**src/rtl/axis_fifo_hs.sv**
```systemverilog
// rtl/axis_fifo_hs.sv - AXI-stream FIFO with registered output slot, fill level and sticky overflow.
// Optional packet mode under `AXIS_FIFO_PACKET_MODE_EN`.
module axis_fifo_hs #(
  parameter int DATA_WIDTH         = 32,
  parameter int USER_WIDTH         = 32,
  parameter int DEST_WIDTH         = 32,
  parameter int FIFO_DEPTH         = 16,
  parameter int ALMOST_FULL_LEVEL  = FIFO_DEPTH - 2,
  parameter int ALMOST_EMPTY_LEVEL = 2
) (
  input  logic                          clock,
  input  logic                          reset,
  input  logic [DATA_WIDTH-1:0]         in_tdata_i,
  input  logic [USER_WIDTH-1:0]         in_tuser_i,
  input  logic [DEST_WIDTH-1:0]         in_tdest_i,
  input  logic                          in_tlast_i,
  input  logic                          in_tvalid_i,
  output logic                          in_tready_o,
  output logic [DATA_WIDTH-1:0]         out_tdata_o,
  output logic [USER_WIDTH-1:0]         out_tuser_o,
  output logic [DEST_WIDTH-1:0]         out_tdest_o,
  output logic                          out_tlast_o,
  output logic                          out_tvalid_o,
  input  logic                          out_tready_i,
  input  logic                          clear_flags_i,
  output logic [$clog2(FIFO_DEPTH):0]   fill_level_o,
  output logic                          almost_full_o,
  output logic                          almost_empty_o,
  output logic                          overflow_o
);
  localparam int AW = $clog2(FIFO_DEPTH);
  localparam int BW = 1 + DATA_WIDTH + USER_WIDTH + DEST_WIDTH;
  localparam logic [AW:0] DEPTH_L = (AW+1)'(FIFO_DEPTH);
  localparam logic [AW:0] AFULL_L = (AW+1)'(ALMOST_FULL_LEVEL);
  localparam logic [AW:0] AEMPTY_L = (AW+1)'(ALMOST_EMPTY_LEVEL);

  // Memory spans the full depth so packet mode can hold FIFO_DEPTH beats with the slot empty.
  logic [BW-1:0] mem_q [FIFO_DEPTH];
  logic [AW-1:0] wr_ptr_q, wr_ptr_d, rd_ptr_q, rd_ptr_d;
  logic [AW:0]   fill_q, fill_d, mem_count;
  logic          out_valid_q, out_valid_d;
  logic [BW-1:0] out_beat_q, out_beat_d;
  logic          overflow_q, overflow_d;
  logic [BW-1:0] head, beat_in;
  logic          push, pop, load, load_ok;

  assign in_tready_o = reset & (fill_q < DEPTH_L);
  assign beat_in     = {in_tlast_i, in_tdata_i, in_tuser_i, in_tdest_i};
  assign head        = mem_q[rd_ptr_q];
  assign mem_count   = fill_q - {{AW{1'b0}}, out_valid_q};

`ifdef AXIS_FIFO_PACKET_MODE_EN
  logic [AW:0] pkt_cnt_q, pkt_cnt_d;
  logic        release_q, release_d;

  // pkt_cnt counts tlast beats still in memory; release lets an oversized packet drain.
  always_comb begin
    load_ok   = (pkt_cnt_q != '0) | release_q | (fill_q == DEPTH_L);
    pkt_cnt_d = pkt_cnt_q;
    if (push & in_tlast_i)   pkt_cnt_d = pkt_cnt_d + 1'b1;
    if (load & head[BW-1])   pkt_cnt_d = pkt_cnt_d - 1'b1;
    release_d = release_q;
    if (load & head[BW-1])                              release_d = 1'b0;
    else if ((fill_q == DEPTH_L) && (pkt_cnt_q == '0))  release_d = 1'b1;
  end

  always_ff @(posedge clock) begin
    if (!reset) begin
      pkt_cnt_q <= '0;
      release_q <= 1'b0;
    end else begin
      pkt_cnt_q <= pkt_cnt_d;
      release_q <= release_d;
    end
  end
`else
  assign load_ok = 1'b1;
`endif

  always_comb begin
    push = in_tvalid_i & in_tready_o;
    pop  = out_valid_q & out_tready_i;
    load = load_ok & (mem_count != '0) & (~out_valid_q | pop);

    wr_ptr_d = push ? wr_ptr_q + 1'b1 : wr_ptr_q;
    rd_ptr_d = load ? rd_ptr_q + 1'b1 : rd_ptr_q;

    fill_d = fill_q;
    if (push & ~pop)      fill_d = fill_q + 1'b1;
    else if (~push & pop) fill_d = fill_q - 1'b1;

    out_valid_d = out_valid_q;
    out_beat_d  = out_beat_q;
    if (load) begin
      out_valid_d = 1'b1;
      out_beat_d  = head;
    end else if (pop) begin
      out_valid_d = 1'b0;
    end

    overflow_d = (in_tvalid_i & ~in_tready_o) | (overflow_q & ~clear_flags_i);
  end

  always_ff @(posedge clock) begin
    if (push) mem_q[wr_ptr_q] <= beat_in;
  end

  always_ff @(posedge clock) begin
    if (!reset) begin
      wr_ptr_q    <= '0;
      rd_ptr_q    <= '0;
      fill_q      <= '0;
      out_valid_q <= 1'b0;
      out_beat_q  <= '0;
      overflow_q  <= 1'b0;
    end else begin
      wr_ptr_q    <= wr_ptr_d;
      rd_ptr_q    <= rd_ptr_d;
      fill_q      <= fill_d;
      out_valid_q <= out_valid_d;
      out_beat_q  <= out_beat_d;
      overflow_q  <= overflow_d;
    end
  end

  assign out_tvalid_o   = out_valid_q;
  assign out_tlast_o    = out_beat_q[BW-1];
  assign out_tdata_o    = out_beat_q[BW-2 -: DATA_WIDTH];
  assign out_tuser_o    = out_beat_q[DEST_WIDTH +: USER_WIDTH];
  assign out_tdest_o    = out_beat_q[DEST_WIDTH-1:0];
  assign fill_level_o   = fill_q;
  assign almost_full_o  = fill_q >= AFULL_L;
  assign almost_empty_o = fill_q <= AEMPTY_L;
  assign overflow_o     = overflow_q;
endmodule

```
**config.mk**
```make
export PLATFORM = ihp-sg13g2
export DESIGN_NAME = axis_fifo_hs
export DESIGN_NICKNAME = d
export VERILOG_FILES = /design/src/rtl/axis_fifo_hs.sv
export SDC_FILE = /design/constraint.sdc
export NUM_CORES = 2
export LEC_CHECK = 0
export CORE_ASPECT_RATIO = 0.6
export CORE_MARGIN = 30
export CORE_UTILIZATION = 62
export CTS_CLUSTER_DIAMETER = 100
export DETAILED_ROUTE_END_ITERATION = 10
export DONT_BUFFER_PORTS = 1
export GPL_ROUTABILITY_DRIVEN = 1
export PLACE_DENSITY_LB_ADDON = 0.3
export SYNTH_ARGS = -nofsm -noshare
export SYNTH_HDL_FRONTEND = slang
export SYNTH_SLANG_ARGS = --single-unit
```
**constraint.sdc**
```tcl
create_clock -name clock -period 1.8 [get_ports clock]
set_clock_uncertainty 0.15 [all_clocks]
set_input_delay 0 -clock clock [delete_from_list [all_inputs] [get_ports clock]]
set_output_delay 0 -clock clock [all_outputs]
set_load 0.02 [all_outputs]
```
## Yosys cells after proc, flatten, opt, wreduce, memory -nomap -nowiden

Memories as Yosys holds them, arrays and structs flattened. A register that Yosys moved wholly into a read port is not among the register bits.
Cells that the tools add are included.
Widths: inputs -> output; s select.

- Add/subtract/negate cells: 5
- $lt $le $gt $ge: 3
- Muxes and demuxes: 6
- Bitwise operators: 15
- Reduce and logical (&&, ||, !) cells: 4

Operators by type and width:

| cell | number |
|---|---|
| $mux 5 | 2 |
| $add 4x1->4 const B | 2 |
| $and 1x1->1 | 8 |
| $add 5x1->5 const B | 1 |
| $ge 5x4->1 const B | 1 |
| $le 5x2->1 const B | 1 |
| $lt 5x5->1 const B | 1 |
| $not 1->1 | 5 |
| $reduce_bool 5->1 | 1 |
| $sub 5x1->5 | 1 |
| $sub 5x1->5 const B | 1 |
| $mux 1 | 4 |
| $reduce_bool 2->1 | 2 |
| $or 1x1->1 | 2 |
| $logic_not 1->1 | 1 |

- Bits in registers: 15
- Bits in writable memories: 1552
- Output and inout bits: 107
- Memories kept: 1

Memories:

| name | words | bits a word | rd ports | clocked after Yosys merged registers in | wr ports | line | text |
|---|---|---|---|---|---|---|---|
| mem_q | 16 | 97 | 1 | 1 | 1 | 38 | `logic [BW-1:0] mem_q [FIFO_DEPTH];` |

## Depth between registers and ports, before layout

- Depth after elaboration: 7
- Mapped depth: 10
- Mapped depth without buffers: 4

## Worst setup path before layout

OpenSTA, ideal clock, no wires.

- Kind: flip-flop to flip-flop
- Start: register fill_q[4], in the netlist fill_level_o[4]
- End: memory mem_q[2][66] (netlist bit)
- Arrival: 1.127 ns
- Setup slack: 0.401 ns
- Stages on the path, launching flop included: 10
- Path buffers: 5
- Period minus slack after synthesis: 1.399 ns
- Path through: dfrbpq_1 buf_8 nor2_1 nand3_1 buf_4 nor3_2 buf_8 buf_16 buf_8 mux2_1

- Longest elaborated chain between the ends: 5

Ends and longest elaborated chain:

| item | line | text |
|---|---|---|
| start, declared | 40 | `logic [AW:0] fill_q, fill_d, mem_count;` |
| start signal, assigned | 119 | `fill_q <= fill_d;` |
| $lt 5x5->1 | 47 | `assign in_tready_o = reset & (fill_q < DEPTH_L);` |
| $and 1x1->1 | 47 |  |
| $and 1x1->1 | 81 | `push = in_tvalid_i & in_tready_o;` |
| $mux 1 | 105 | `if (push) mem_q[wr_ptr_q] <= beat_in;` |
| $mux 1 (not written as such) | 105 |  |
| end, declared | 38 |  |

No other way between the ends.

==> results by group <==
Final layout
  – Area Overhead vs Synth: 21.5%
  – Share of layout cells above drive strength 1: 9.22%
  – Number of fill cells: 7927
  – Diode count: 0
  – Nets: 7323
  – Sequential cell area: 0.0815 mm2
  – Core Util, Final: 75.4%
  – Multi-input logic area: 0.0507 mm2
  – Final Cell Area: 0.169 mm2

Hold path
  – Worst hold start: in_tuser_i[16]
  – Worst Hold Class: input pin to flip-flop
  – Min-Delay Endpoint: mem_q[10][48]
  – Hold path cells: 3

Yosys
  – Most frequent cell after synthesis: mux2_1
  – Yosys cell types: 35
  – Synth Cell Area: 0.139 mm2
  – Post-Syn Instances: 4840
  – Register area share after synthesis: 58.6%
  – Synth area leader: dfrbpq_1
  – Synth top area cells: dfrbpq_1 59%, mux2_1 23%, mux4_1 11%
  – Synth top cells by count: 1750 x mux2_1, 1664 x dfrbpq_1, 388 x mux4_1
  – YS warnings: 1
  – Synth Flop Type: dfrbpq_1
  – Yosys top cell area share: 58.6%
  – Seq cells post-synth: 1664
  – Mean post-synth cell area: 28.7 um2

Global routing
  – Global-route wire length before repair: 387 mm
  – Congestion Overflow GR: 0
  – Initial antenna violation count: 7
  – Number of global-route vias before repair: 47418
  – Gr usage total: 11.5%
  – Pin count of the biggest net entering global routing: 107

Timing
  – Worst Tran Pin Value: 372 ps
  – Slew HR: 85.2%
  – RSZ-0062 raised after global routing: yes
  – Max-slew violations: 0
  – Hold Violations, Final: 0
  – Min cycle time layout: 1760 ps
  – Achievable Freq: 567 MHz
  – Final setup violation count: 0
  – Final period util: 98.0%
  – Max-fanout violation count: 4

Route
  – Post-Route WL: 270 mm
  – DRT antenna net count: 0
  – DR vias: 43620
  – TritonRoute pass-1 iters: 5
  – DR DRC count: 0
  – Metal4 routed WL: 2.93 mm
  – 1st-iter DRT viols: 1767
  – Routed len/inst: 37.3 um
  – WL Metal2: 137 mm
  – Routed wl Metal3: 129 mm
  – Via density: 6.03

Worst setup path
  – R2R Path Start: rd_ptr_q[1]
  – CP Capture Type: flip-flop
  – Worst reg2reg path depth: 8
  – Reg-to-reg critical path endpoint: out_beat_q[28]
  – R2r setup slk: 40 ps
  – Worst setup SP type: flip-flop
  – CP Data Required Time: 1970 ps
  – CP max FO: 8
  – CP arrival: 1930 ps
  – Worst setup path category: flip-flop to flip-flop

Floorplan
  – Die Width: 672 um
  – Boundary pin count: 209
  – Die ar.: 0.287 mm2
  – Row cnt: 97
  – Well-Tap Cells: 0
  – Initial Util: 62.1%
  – Die Y: 427 um
  – Core area: 0.224 mm2

Pwr
  – Clock Power Share: 30.5%
  – Pint: 0.0891 W
  – Sw frac: 18.5%
  – Net Sw Power: 0.0202 W
  – PwrDens: 647 mW/mm2
  – Leakage: 4860 nW
  – Max IR drop VDD: 18.6 mV
  – Share of power burned in registers: 53.0%
  – Comb pwr share: 16.5%

Placed design
  – DP HPWL: 187 mm
  – Placed inst area: 0.152 mm2
  – Port Buffers: 0
  – Routability cong.: 0.484

Clock tree
  – Worst-Skew Late Latency: 460 ps
  – H-tree depth: 5
  – Reg clk slew, reported paths: 30 ps
  – Clock sinks: 1664
  – CTS Buf Count: 257
  – CTS tree: built
  – Maximum clock insertion buffer count: 4
  – Root buf cell: buf_16

Outcome
  – Violated checks: fanout limit
  – Status: finished, violations left

Run
  – Max-Cap Viols: 0
-- power groups by stage --
stage | clock (W) | combinational, W | sequential (W)
after CTS | 0.0333 | 0.0176 | 0.0580
final | 0.0333 | 0.0180 | 0.0579
after global placement | 0 | 0.0166 | 0.0582
after floorplan | 0 | 0.0139 | 0.0574
after global routing | 0.0346 | 0.0191 | 0.0583
after detailed placement | 0 | 0.0168 | 0.0584
-- critical path, stage by stage (launching register included) --
cell,delay (ps)
dfrbpq_2,270
buf_8,150
buf_8,90
buf_2,180
buf_2,240
mux4_1,290
mux2_1,150
nand2_1,60
nand3_1,80
-- cell type report --
type,count,area share (%)
Sequential cell,1664,48.2
Multi-Input combinational cell,2618,30.0
Clock buffer,273,7.33
Timing Repair Buffer,1007,7.27
Tie cell,1664,7.15
Inverter,9,0.0290
-- worst max path at each step --
stage,from,slack [ps],end
CTS,fill_level_o[4],9,almost_full_o
global placement,rd_ptr_q[1],20,out_beat_q[96]
finish,rd_ptr_q[1],40,out_beat_q[28]
global route,wr_ptr_q[0],-30,mem_q[3][91]
floorplan,fill_level_o[4],400,mem_q[2][66]
detailed placement,rd_ptr_q[1],-230,out_beat_q[14]
-- metrics by stage --
| step | setup slack, ps | setup TNS [ps] | hold WS (ps) | power, W | cells |
|---|---|---|---|---|---|
| floorplan | 401 | 0 | -3.29 | 0.0713 | 6503 |
| global placement | 20.3 | 0 | -12.9 | 0.0749 | 6550 |
| detailed placement | -230 | -2190 | -11.3 | 0.0752 | 6551 |
| CTS | 8.57 | 0 | -400 | 0.109 | 6969 |
| global route | -26.5 | -139 | 6.69 | 0.112 | 7235 |
| finish | 35.7 | 0 | 118 | 0.109 | 7235 |
-- placed cells by master (no fill, tap or decap), types with 9 or more instances in the layout --
cell type         n
inv_1             9
dfrbpq_1       1658
nand2_1         199
buf_8           127
nor2_1           13
buf_1           447
nand3_1         200
mux4_1          388
buf_4            62
nor2_2           12
mux2_1         1750
dlygate4sd3_1   195
buf_16          283
tiehi          1664
buf_2           166
-- kinds of logic (layout without fill, tap and decap cells) --
logic type             count (synthesis)  count (layout)  synth area share [%]
AO/OA/AOI/OAI                         14              14                 0.103
XOR/XNOR                               9               9                0.0939
buffers and inverters                557            1289                  4.99
flip-flops                          1664            1664                  58.6
multiplexers                        2138            2138                  33.4
other                                  1            1664               0.00522
AND/OR/NAND/NOR                      457             457                  2.78
-- registers in the layout, indices dropped and copies added (netlist names) --
register	flops
rd_ptr_q	4
mem_q	1552
wr_ptr_q	4
fill_level_o	5
overflow_o	1
out_tvalid_o	1
out_beat_q	97
-- routing by layer --
layer	vias up	track usage, %	part of all wire (%)
Metal1	22537	-	-
Metal2	20639	26.1	51
Metal3	422	20.1	48
Metal4	22	0.0456	1.1
Metal5	-	0	0.046
-- timing repair --
| item | CTS | global route |
|---|---|---|
| pin swaps | 0 | 4 |
| hold endpoints to repair | 1664 | 163 |
| setup buffers | 0 | 10 |
| gates resized for setup | 5 | 23 |
| hold buffers | 145 | 56 |
| endpoints found under the setup margin | 13 | 129 |
Note: power is estimated with default switching activity, not from simulation.
